==> src/rtl/multicycle_control.sv <==
// Multi-cycle MIPS control unit: Moore FSM sequencing fetch/decode/execute/memory/writeback,
// with a memory-ready handshake, illegal-opcode trapping and a retired-instruction counter.
module multicycle_control #(
   parameter int OPW    = 6,
   parameter int CNT_W  = 16,
   parameter int MEM_HS = 1
) (
   input  logic             clk,
   input  logic             rst_n,
   input  logic [OPW-1:0]   opcode,
   input  logic             mem_ready,
   output logic             PCWrite,
   output logic             PCWriteCond,
   output logic             PCWriteCondNot,
   output logic             IorD,
   output logic             MemRead,
   output logic             MemWrite,
   output logic             IRWrite,
   output logic             MemtoReg,
   output logic             RegDst,
   output logic             RegWrite,
   output logic             ALUSrcA,
   output logic [1:0]       ALUSrcB,
   output logic [1:0]       AluOP,
   output logic [1:0]       PCSource,
   output logic             illegal,
   output logic [CNT_W-1:0] instr_count,
   output logic [3:0]       state
);

   typedef enum logic [3:0] {
      S_RST    = 4'd0,
      S_FETCH  = 4'd1,
      S_DECODE = 4'd2,
      S_MEMADR = 4'd3,
      S_MEMRD  = 4'd4,
      S_MEMWB  = 4'd5,
      S_MEMWR  = 4'd6,
      S_EXEC   = 4'd7,
      S_RWB    = 4'd8,
      S_ADDIEX = 4'd9,
      S_ADDIWB = 4'd10,
      S_BEQ    = 4'd11,
      S_BNE    = 4'd12,
      S_JUMP   = 4'd13,
      S_TRAP   = 4'd14,
      S_BAD    = 4'd15
   } state_t;

   // Opcodes are zero-extended so any set upper bit falls through to TRAP.
   localparam logic [OPW-1:0] OP_RTYPE = OPW'(6'b000000);
   localparam logic [OPW-1:0] OP_LW    = OPW'(6'b100011);
   localparam logic [OPW-1:0] OP_SW    = OPW'(6'b101011);
   localparam logic [OPW-1:0] OP_ADDI  = OPW'(6'b001000);
   localparam logic [OPW-1:0] OP_BEQ   = OPW'(6'b000100);
   localparam logic [OPW-1:0] OP_BNE   = OPW'(6'b000101);
   localparam logic [OPW-1:0] OP_J     = OPW'(6'b000010);

   state_t             r_state;
   state_t             w_next;
   logic [CNT_W-1:0]   r_count;
   logic               w_ready;
   logic               w_retire;

   assign w_ready     = (MEM_HS != 0) ? mem_ready : 1'b1;
   assign state       = r_state;
   assign instr_count = r_count;

   always_comb begin
      // NOTE: default first so every path assigns w_next and no latch is inferred.
      w_next = S_FETCH;
      case (r_state)
         S_FETCH:  w_next = w_ready ? S_DECODE : S_FETCH;
         S_DECODE: begin
            case (opcode)
               OP_RTYPE:     w_next = S_EXEC;
               OP_LW, OP_SW: w_next = S_MEMADR;
               OP_ADDI:      w_next = S_ADDIEX;
               OP_BEQ:       w_next = S_BEQ;
               OP_BNE:       w_next = S_BNE;
               OP_J:         w_next = S_JUMP;
               default:      w_next = S_TRAP;
            endcase
         end
         S_MEMADR: w_next = (opcode == OP_LW) ? S_MEMRD : S_MEMWR;
         S_MEMRD:  w_next = w_ready ? S_MEMWB : S_MEMRD;
         S_MEMWR:  w_next = w_ready ? S_FETCH : S_MEMWR;
         S_EXEC:   w_next = S_RWB;
         S_ADDIEX: w_next = S_ADDIWB;
         default:  w_next = S_FETCH;
      endcase
   end

   always_comb begin
      case (r_state)
         S_MEMWB, S_RWB, S_ADDIWB, S_BEQ, S_BNE, S_JUMP: w_retire = 1'b1;
         S_MEMWR: w_retire = w_ready;
         default: w_retire = 1'b0;
      endcase
   end

   // NOTE: state and counter use non-blocking assignments so every register samples pre-edge values.
   always_ff @(posedge clk or negedge rst_n) begin
      if (!rst_n) begin
         r_state <= S_RST;
         r_count <= '0;
      end else begin
         r_state <= w_next;
         if (w_retire) r_count <= r_count + CNT_W'(1);
      end
   end

   // Outputs decode from the state register alone (plus mem_ready in FETCH), so an
   // asynchronous reset clears every strobe immediately.
   always_comb begin
      PCWrite        = 1'b0;
      PCWriteCond    = 1'b0;
      PCWriteCondNot = 1'b0;
      IorD           = 1'b0;
      MemRead        = 1'b0;
      MemWrite       = 1'b0;
      IRWrite        = 1'b0;
      MemtoReg       = 1'b0;
      RegDst         = 1'b0;
      RegWrite       = 1'b0;
      ALUSrcA        = 1'b0;
      ALUSrcB        = 2'b00;
      AluOP          = 2'b00;
      PCSource       = 2'b00;
      illegal        = 1'b0;
      case (r_state)
         S_FETCH: begin
            MemRead = 1'b1;
            ALUSrcB = 2'b01;
            IRWrite = w_ready;
            PCWrite = w_ready;
         end
         S_DECODE: ALUSrcB = 2'b11;
         S_MEMADR, S_ADDIEX: begin
            ALUSrcA = 1'b1;
            ALUSrcB = 2'b10;
         end
         S_MEMRD: begin
            MemRead = 1'b1;
            IorD    = 1'b1;
         end
         S_MEMWB: begin
            RegWrite = 1'b1;
            MemtoReg = 1'b1;
         end
         S_MEMWR: begin
            MemWrite = 1'b1;
            IorD     = 1'b1;
         end
         S_EXEC: begin
            ALUSrcA = 1'b1;
            AluOP   = 2'b10;
         end
         S_RWB: begin
            RegWrite = 1'b1;
            RegDst   = 1'b1;
         end
         S_ADDIWB: RegWrite = 1'b1;
         S_BEQ: begin
            ALUSrcA     = 1'b1;
            AluOP       = 2'b01;
            PCWriteCond = 1'b1;
            PCSource    = 2'b01;
         end
         S_BNE: begin
            ALUSrcA        = 1'b1;
            AluOP          = 2'b01;
            PCWriteCondNot = 1'b1;
            PCSource       = 2'b01;
         end
         S_JUMP: begin
            PCWrite  = 1'b1;
            PCSource = 2'b10;
         end
         S_TRAP: illegal = 1'b1;
         default: ;
      endcase
   end

endmodule

==> config.mk <==
export PLATFORM = asap7
export DESIGN_NAME = multicycle_control
export DESIGN_NICKNAME = d
export VERILOG_FILES = /design/src/rtl/multicycle_control.sv
export SDC_FILE = /design/constraint.sdc
export NUM_CORES = 1
export LEC_CHECK = 0
export BUFFER_PORTS_ARGS = -buffer_cell BUFx2_ASAP7_75t_R
export CORE_MARGIN = 1
export CORE_UTILIZATION = 35
export CORNER = BC
export CTS_CLUSTER_DIAMETER = 25
export DETAILED_ROUTE_END_ITERATION = 10
export GPL_ROUTABILITY_DRIVEN = 0
export REMOVE_ABC_BUFFERS = 1
export SYNTH_ARGS = -nofsm -noshare
export SYNTH_HDL_FRONTEND = slang
export SYNTH_SLANG_ARGS = --single-unit
==> constraint.sdc <==
# times in ps, capacitances in fF
create_clock -name clk -period 170 [get_ports clk]
set_input_delay 17 -clock clk [delete_from_list [all_inputs] [get_ports clk]]
set_output_delay 17 -clock clk [all_outputs]
set_load 2 [all_outputs]
==> impl_metrics.csv, run 1 <==
group,metric,value,unit
final_layout,seqCellArea,7.582,sq um
synthesis,yosysUniqueCellTypes,28,
detailed_routing,first_iter_violations,15,
final_layout,layout_common_cells,"47 x BUFx3, 33 x BUFx2, 21 x INVx1",
worst_setup_path,cp.arrival,185,ps
worst_setup_path,cp-start-kind,"flop",
detailed_routing,wirelength,504,um
detailed_routing,drt_pass1_iterations,2,
grt,overflow,0,
synthesis,ys.flop_type,"DFFASRHQNx1",
worst_setup_path,slowest_delay,57,ps
timing,setup_viol,37,
synthesis,synth_top_cell_area_share,34.28,%
timing,period_needed,201.7,ps
synthesis,avgSynthCellArea,0.1286,sq um
timing,slew-limit-headroom,83.06,%
grt,grt_pass1_wl,819,um
worst_setup_path,path_buf_inv,3,
power,p_sw,639.9,uW
floorplanning,fp-row-count,29,
clock_tree,clock_sinks,20,
power,seqPwrFrac,23.6,%
detailed_routing,num_vias,1929,
synthesis,yosysSeqAreaShare,34.28,%
power,cell_internal_pwr,1001,uW
timing,period_share,118.6,%
final_layout,final_common_cell,"BUFx3",
detailed_routing,remaining_drc_errors,0,
synthesis,async_flop_share,100.0,%
synthesis,syn_inst,172,
timing,maxSlewViolCount,0,
outcome,failed_checks,"setup timing",
detailed_routing,vias_per_cell,5.793,
final_layout,num-nets-final,286,
timing,worst_slack,-31.65,ps
timing,fin_tns_setup,-671.1,ps
clock_tree,cts_tree,"done",
placement,dp.cells,310,
power,p_leak,0.02208,uW
floorplanning,dieArea,98.98,sq um
worst_setup_path,worst-path-max-fanout,6,
outcome,status,"complete, but fails checks",
placement,port_buffers,46,
timing,rsz0062_at_grt,"true",
clock_tree,cts_root_buffer,"BUFx2",
clock_tree,clockBufferDepth,2,
final_layout,fill_cells,350,
power,p_per_area,49920,nW/um^2
timing,worst_pin_slew,54.21,ps
floorplanning,core,61.73,sq um
worst_setup_path,critical-path-top-delay-family,"flip-flops",
final_layout,antenna_cells,0,
final_layout,drive_gt1_share,55.27,%
worst_setup_path,cpMaxStageDelayCell,"DFFASRHQNx1",
floorplanning,die_y,9.949,um
synthesis,netlist_top_cells_area,"DFFASRHQNx1 34%, XNOR2x2 9.4%, AND3x1 5.1%",
power,max-vdd-ir-drop,8005,uV
worst_setup_path,cp_cell_sequence,"INVx4 -> AND2x4 -> BUFx6f -> AND4x1 -> OR2x2 -> BUFx3",
synthesis,yosysTopAreaCell,"DFFASRHQNx1",
grt,grt_usage,6.287,%
timing,finClkSkew,3.014,ps
detailed_routing,ant_nets,0,
worst_setup_path,crit_required,153,ps
grt,grt_max_degree,17,
floorplanning,die_w,9.949,um
job,max-cap-violations,0,
hold_path,hp-class,"input port to asynchronous set/reset pin",
synthesis,ys.warnings.count,1,
detailed_routing,wl_per_cell,1.514,um
final_layout,stdcell_count,333,
worst_setup_path,end_kind,"output pin",
grt,grt_pass1_vias,1904,
timing,fmax,4959,MHz
power,combPwrFrac,71.7,%
clock_tree,cts_buffers,3,
power,p_clk_share,4.7,%
clock_tree,clock_latency,34,ps
timing,hold_viol_final,0,
placement,post-place-ws,-11.77,ps
clock_tree,path_clk_slew,25,ps
floorplanning,start_util,35.83,%
power,swShare,38.99,%
worst_setup_path,path_class,"flop to output pin",
placement,dp_hpwl,363.9,um
final_layout,syn_to_final_growth,48.65,%
clock_tree,cts-htree-levels,1,
synthesis,syn_area,22.12,sq um
floorplanning,pin_count,47,
synthesis,ys_ff_latch,20,
final_layout,multi_input_area,12.86,sq um
power groups by stage:
| stage | clock, uW | combinational [uW] | sequential, uW |
|---|---|---|---|
| floorplan | 0 | 567 | 437 |
| global placement | 0 | 970 | 394 |
| detailed placement | 0 | 969 | 395 |
| CTS | 78.5 | 1130 | 387 |
| global route | 83.3 | 1220 | 393 |
| finish | 77.3 | 1180 | 387 |
metrics by stage:
stage / total power [uW] / hold WS [ps] / instance area (sq um) / util (%)
floorplan: 1003 / 0.09650 / 22.03 / -
global placement: 1364 / 26.99 / 29.38 / 47.59
detailed placement: 1365 / 27.37 / 29.38 / 47.59
CTS: 1593 / 7.819 / 32.13 / 52.05
global route: 1697 / 7.984 / 32.88 / 53.26
finish: 1641 / 7.926 / 32.88 / 53.26
area by class of cell:
class	count	area share, %
clock buffers	3	0.6652
inverters	26	3.991
multi-input cells	115	39.11
flip-flops and latches	20	23.06
well taps	58	5.144
tie cells	20	2.661
repair buffers	91	25.37
worst reg2reg max path, delay by kind of cell, from the launching register on:
| kind | cells | stage delay (ps) |
|---|---|---|
| compound gates | 1 | 23 |
| xor+xnor | 1 | 21 |
| buf+inv | 2 | 38 |
| flops | 1 | 60 |
| simple gates | 2 | 38 |
kinds of logic (layout without fill, tap and decap cells):
| logic type | after synthesis | in the layout | synth area share (%) |
|---|---|---|---|
| simple gates | 63 | 63 | 26.96 |
| flops | 20 | 20 | 34.28 |
| xor+xnor | 17 | 17 | 12.59 |
| buf+inv | 36 | 120 | 9.756 |
| other cells | 1 | 20 | 0.1978 |
| fa+ha+maj | 1 | 1 | 0.5933 |
| compound gates | 34 | 34 | 15.62 |
flip-flops by register name, summed over array words and instances, names as in the netlist:
name / flops
instr_count: 16
state: 4
repair_timing:
item,in CTS,in global routing
setup buffers,13,3
setup endpoints to repair,36,38
hold endpoints to repair,20,0
resized for setup,44,13
hold buffers,3,0
pin swaps,12,7
cloned,1,0
synthesized netlist by cell type, types with 2 or more instances:
cell         instances
AND2x2              11
AND3x1              13
AND4x1               3
AO21x1              13
AO32x1               3
BUFx2                5
BUFx3                3
BUFx6f               2
DFFASRHQNx1         20
INVx1               23
INVx4                2
NOR2x1               9
NOR3x1               2
OA211x2              8
OA21x2               9
OR2x2                7
OR3x1                6
OR4x1                8
XNOR2x1              4
XNOR2x2             13
worst paths after layout:
path	start	endpoint	slack (ps)	depth (start not counted)
max	state[0]	PCWrite	-32	6
min	rst_n	instr_count[1]	8	3
max reg2reg	state[1]	instr_count[3]	-23	6
min reg2reg	instr_count[10]	instr_count[10]	45	2
max in group asynchronous	rst_n	state[3]	120	4
min in group clk	mem_ready	state[0]	9	3
metal layers:
| metal | GRT usage, % | vias to the layer above | routed length (um) |
|---|---|---|---|
| M6 | 0 | 0 | 0 |
| M1 | - | 757 | - |
| M2 | 12.50 | 1045 | 178 |
| M3 | 13.71 | 90 | 262 |
| M4 | 1.282 | 37 | 32 |
| M5 | 2.934 | 0 | 30 |
| M7 | 0 | - | 0 |
No activity file was read; power rests on OpenSTA's default activity.
==> run 2, diff against run 1 <==
Settings changed: CORE_UTILIZATION 35 to 48, CTS_CLUSTER_DIAMETER 25 to 15, PLACE_DENSITY set to 0.77.
==> run 2 against run 1 <==
Net effect:
- the flow still finishes with violations (setup timing)
- flip-flop and latch count did not move
- register-to-register slack got worse by 4 ps
- highest routed layer unchanged
- largest cell class unchanged
- sequential power about the same
- clock power increased by 16%
- non-clock buffer count unchanged
- critical path type unchanged
- total power up 4.5%
- combinational power grew 5%
- die area decreased by 22%
==> impl_metrics.csv, run 2 (synthesized netlist as in run 1, its figures left out) <==
group,metric,value,unit
floorplanning,die_w,8.788,um
clock_tree,clock_latency,36,ps
clock_tree,clockBufferDepth,2,
timing,fin_tns_setup,-785.9,ps
timing,maxSlewViolCount,0,
placement,post-place-ws,-11.98,ps
worst_setup_path,reg2regPathDepth,5,
timing,worst_pin_slew,65.02,ps
final_layout,stdcell_area,33.07,sq um
final_layout,drive_gt1_share,55.43,%
detailed_routing,num_vias,1994,
clock_tree,path_clk_slew,28,ps
timing,hold_viol_final,0,
grt,grt_max_degree,21,
clock_tree,cts_root_buffer,"BUFx2",
detailed_routing,wirelength,560,um
outcome,failed_checks,"setup timing",
worst_setup_path,worstReg2RegStart,"state[0]",
job,max-cap-violations,0,
detailed_routing,first_iter_violations,22,
worst_setup_path,worst_path_most_repeated_cell,"BUFx3",
detailed_routing,remaining_drc_errors,0,
grt,overflow,0,
power,finalPower,1715,uW
clock_tree,cts_tree,"done",
worst_setup_path,rr_endpoint,"instr_count[14]",
hold_path,hp-start,"mem_ready",
timing,slew-limit-headroom,79.68,%
grt,grt_pass1_vias,1762,
timing,setup_viol,36,
detailed_routing,drt_pass1_iterations,3,
final_layout,antenna_cells,0,
timing,period_needed,206.5,ps
worst_setup_path,cp.arrival,190,ps
worst_setup_path,cp-start-kind,"flop",
timing,period_share,121.5,%
timing,rsz0062_at_grt,"true",
floorplanning,start_util,50.57,%
worst_setup_path,cp_cell_sequence,"BUFx3 -> INVx2 -> BUFx6f -> AND3x1 -> OA21x2 -> AO21x1 -> BUFx3",
placement,port_buffers,46,
detailed_routing,ant_nets,0,
worst_setup_path,worst-path-max-fanout,6,
worst_setup_path,crit_required,153,ps
final_layout,largest_reg_flops,16,
timing,worst_slack,-36.54,ps
worst_setup_path,end_kind,"output pin",
clock_tree,cts_buffers,3,
worst_setup_path,path_class,"flop to output pin",
placement,dp_hpwl,366,um
final_layout,syn_to_final_growth,49.50,%
grt,grt_pass1_wl,809,um
worst_setup_path,cpMaxStageDelayCell,"DFFASRHQNx1",
clock_tree,clock_sinks,20,
outcome,status,"complete, but fails checks",
floorplanning,dieArea,77.23,sq um
hold_path,whs_endpoint,"state[0]",
power,max-vdd-ir-drop,10950,uV
final_layout,stdcell_count,324,
floorplanning,die_y,8.788,um
final_layout,num-nets-final,286,
grt,grt_usage,8.141,%
floorplanning,core,43.74,sq um
worst_setup_path,r2r_slack,-27,ps
final_layout,multi_input_area,13.05,sq um
hold_path,hp-class,"input port to flop",
timing,finClkSkew,3.166,ps
final_layout,seqCellArea,7.582,sq um
timing,fmax,4842,MHz
final_layout,layout_common_cells,"39 x BUFx3, 35 x BUFx2, 22 x INVx1",
floorplanning,pin_count,47,
final_layout,final_common_cell,"BUFx3",
detailed_routing,wl_per_cell,1.728,um
final_layout,fill_cells,205,
worst_setup_path,slowest_delay,54,ps
hold_path,min_path_cells,3,
floorplanning,fp-row-count,24,
power,p_per_area,51850,nW/um^2
power,p_leak,0.02251,uW
clock_tree,cts-htree-levels,1,
placement,dp.cells,298,
detailed_routing,vias_per_cell,6.154,
placement,placed_area,28.97,sq um
==> run 2: changes by cell type in the layout (fill, tap and decap cells not counted), sizes merged <==
cell | previous run | this run
INV | 26 | 27
==> run 2: how the worst max path moves through the flow <==
stage                                  to  cells past startpoint  slack, ps     start
after floorplan           instr_count[13]                      5        -39  state[0]
after global placement     instr_count[3]                      5        -11  state[1]
after detailed placement   instr_count[3]                      5        -12  state[1]
after CTS                        AluOP[0]                      5        -31  state[0]
after global routing              ALUSrcA                      7        -41  state[2]
final                             ALUSrcA                      7        -37  state[2]
==> run 2: worst max-delay path: cells and delay by family, from the launching register on <==
family                 cells  cell delay, ps
AOI/OAI and AO/OA          2              26
and+or+nand+nor            1              17
buffers and inverters      4              54
DFF                        1              54
==> run 2: per-stage QoR <==
step | util [%] | hold slack [ps]
finish | 75.60 | 8.219
global route | 75.60 | 6.194
CTS | 71.40 | 6.571
detailed placement | 66.23 | 26.53
global placement | 66.23 | 26.31
floorplan | - | 0.09650
==> run 2: power breakdown <==
part           internal [uW]  switching (uW)  leakage, uW  total (uW)
sequential               302            82.9      0.00244         385
clock                   27.5            62.1     0.000179        89.6
combinational            708             533       0.0199        1240
total                   1040             678       0.0225        1710
==> run 2: final cells by class <==
class | count | area share, %
multi-input cells | 115 | 39.46
repair buffers | 91 | 25.93
flip-flops and latches | 20 | 22.93
well taps | 48 | 4.233
inverters | 26 | 3.924
tie cells | 20 | 2.646
clock buffers | 3 | 0.6614
clock inverters | 1 | 0.2205
==> run 2: routing by layer <==
metal  wire length (um)  global-route usage, %  share of wire [%]  vias up
M5                   33                  3.535                5.9        0
M1                    -                      -                  -      756
M4                   51                  1.555                9.1       37
M6                    0                      0                  0        0
M3                  295                  17.52                 53      137
M2                  180                  16.78                 32     1064
M7                    0                      0                  0        -
==> run 2: repair_timing <==
| action | in CTS | in global routing |
|---|---|---|
| resized for setup | 30 | 27 |
| pin swaps | 9 | 5 |
| setup buffers | 10 | 8 |
| endpoints found under the hold margin | 20 | 0 |
| gates cloned | 1 | 1 |
| hold buffers | 2 | 0 |
| endpoints found under the setup margin | 34 | 35 |
==> run 3, diff against run 2 <==
Settings changed: ABC_AREA set to 1, CORE_UTILIZATION 48 to 49, PLACE_DENSITY 0.77 to 0.78.
==> run 3 against run 2 <==
Net effect:
- the flow still finishes with violations (setup timing)
- flip-flop and latch count unchanged
- sequential share of layout area decreased by 3.4 points
- worst setup slack lost 6.9 ps
- non-clock buffer count up 28
- clock skew grew 0.44 ps
- global-route usage increased by 0.44 points
- critical path type unchanged
- largest power group unchanged
- highest routed layer unchanged
==> impl_metrics.csv, run 3 <==
group,metric,value,unit
timing,setup_viol,39,
outcome,status,"complete, but fails checks",
final_layout,num-nets-final,345,
timing,worst_pin_slew,63.39,ps
synthesis,yosysMostFrequentCell,"NOR2x1",
synthesis,yosysUniqueCellTypes,29,
timing,period_share,125.6,%
final_layout,stdcell_area,38.88,sq um
grt,grt_pass1_wl,906,um
final_layout,drive_gt1_share,53.43,%
placement,dp_hpwl,384.8,um
synthesis,yosysTopAreaCell,"DFFASRHQNx1",
worst_setup_path,r2r_slack,-42,ps
clock_tree,path_clk_slew,27,ps
synthesis,netlist_top_cells_area,"DFFASRHQNx1 31%, NOR2x1 13%, NAND2x1 6.8%",
synthesis,yosysSeqAreaShare,31.04,%
worst_setup_path,path_class,"flop to output pin",
synthesis,ys.warnings.count,1,
synthesis,synth_top_cell_area_share,31.04,%
clock_tree,clockBufferDepth,2,
floorplanning,dieArea,82.07,sq um
detailed_routing,drt_pass1_iterations,2,
final_layout,fill_cells,208,
timing,worst_slack,-43.47,ps
worst_setup_path,worstReg2RegStart,"state[3]",
outcome,failed_checks,"setup timing",
detailed_routing,wl_m4,46,um
final_layout,final_common_cell,"BUFx3",
timing,slew-limit-headroom,80.19,%
timing,maxSlewViolCount,0,
synthesis,avgSynthCellArea,0.1240,sq um
grt,grt_pass1_vias,2078,
worst_setup_path,worst-path-max-fanout,4,
placement,port_buffers,46,
timing,fmax,4684,MHz
grt,grt_usage,8.578,%
worst_setup_path,cp.arrival,196,ps
final_layout,final_core_util,82.06,%
power,max-vdd-ir-drop,8135,uV
synthesis,ys_ff_latch,20,
detailed_routing,remaining_drc_errors,0,
timing,hold_viol_final,0,
synthesis,syn_area,24.42,sq um
hold_path,hp-class,"input port to asynchronous set/reset pin",
worst_setup_path,end_kind,"output pin",
power,p_per_area,42050,nW/um^2
clock_tree,cts_tree,"done",
detailed_routing,wl_per_cell,1.587,um
final_layout,layout_common_cells,"66 x BUFx3, 31 x BUFx2, 29 x INVx1",
final_layout,largest_reg_flops,16,
power,finalPower,1635,uW
placement,placed_area,33.45,sq um
synthesis,synth_common_cells,"36 x NOR2x1, 33 x INVx1, 20 x DFFASRHQNx1",
grt,overflow,0,
detailed_routing,first_iter_violations,6,
floorplanning,die_w,9.059,um
worst_setup_path,crit_required,153,ps
timing,timing.hold.ws,9.622,ps
clock_tree,cts_buffers,3,
floorplanning,pin_count,47,
clock_tree,cts-htree-levels,1,
detailed_routing,top_layer_used,"M5",
clock_tree,clock_latency,36,ps
synthesis,ys.flop_type,"DFFASRHQNx1",
timing,rsz0062_at_grt,"true",
final_layout,antenna_cells,0,
synthesis,async_flop_share,100.0,%
worst_setup_path,reg2regPathDepth,11,
timing,period_needed,213.5,ps
power,p_leak,0.02753,uW
timing,finClkSkew,3.603,ps
floorplanning,start_util,51.54,%
worst_setup_path,rr_endpoint,"instr_count[1]",
detailed_routing,m2_length,210,um
clock_tree,clock_sinks,20,
final_layout,syn_to_final_growth,59.22,%
floorplanning,core,47.39,sq um
detailed_routing,ant_nets,0,
floorplanning,die_y,9.059,um
floorplanning,fp-row-count,25,
detailed_routing,route.m3.wl,334,um
synthesis,syn_inst,197,
clock_tree,cts_root_buffer,"BUFx2",
grt,grt_max_degree,21,
detailed_routing,num_vias,2220,
job,max-cap-violations,0,
detailed_routing,vias_per_cell,5.766,
detailed_routing,wirelength,611,um
worst_setup_path,cp-start-kind,"flop",
run 3: cells by family after synthesis:
group	share of synthesized area, %
buf+inv	10.21
simple gates	38.63
compound gates	13.31
xor+xnor	6.627
other cells	0.1791
flops	31.04
run 3: layout make-up:
type	count	area, sq um	area share [%]
multi-input cells	133	15.13	38.92
repair buffers	119	11.46	29.47
flip-flops and latches	20	7.582	19.50
inverters	39	2.085	5.362
well taps	50	1.458	3.750
tie cells	20	0.8748	2.250
clock buffers	3	0.2187	0.5624
clock inverters	1	0.07290	0.1875
run 3: power by group:
group	switching (uW)	total (uW)	internal, uW
sequential	33.6	259	225
combinational	616	1290	675
clock	58.3	85.6	27.4
total	708	1640	928
run 3: stage by stage:
step                cells  setup slack (ps)  setup TNS (ps)
floorplan             212            -45.60          -501.2
global placement      351            -20.87          -240.5
detailed placement    351            -21.88          -259.8
CTS                   375            -39.11          -854.9
global route          385            -49.24           -1288
finish                385            -43.47           -1099
run 3: how the worst max path moves through the flow:
| stage | from | to | cells after the start |
|---|---|---|---|
| floorplan | state[0] | instr_count[2] | 7 |
| global placement | state[1] | instr_count[1] | 9 |
| detailed placement | state[1] | instr_count[1] | 9 |
| CTS | state[3] | ALUSrcA | 9 |
| global route | state[3] | ALUSrcA | 9 |
| finish | state[3] | ALUSrcA | 9 |
run 3: metal layers:
metal  vias up  GRT usage [%]
M3         123          18.95
M4          33          2.430
M2        1210          17.73
M5           0          2.165
M6           0              0
M1         854              -
M7           -              0
run 3: critical path, cell delays in order, from the launching register on:
cell,delay [ps]
DFFASRHQNx1,46
BUFx6f,18
INVx5,6
NAND2x2,10
INVx3,7
NAND2x2,10
NAND2x2,9
BUFx6f,14
OR4x1,22
BUFx3,15
run 3: timing repair:
item | CTS | global route
endpoints found under the setup margin | 37 | 38
resized for setup | 49 | 18
pin swaps | 17 | 11
setup buffers | 19 | 11
endpoints found under the hold margin | 20 | 0
hold buffers | 2 | 0
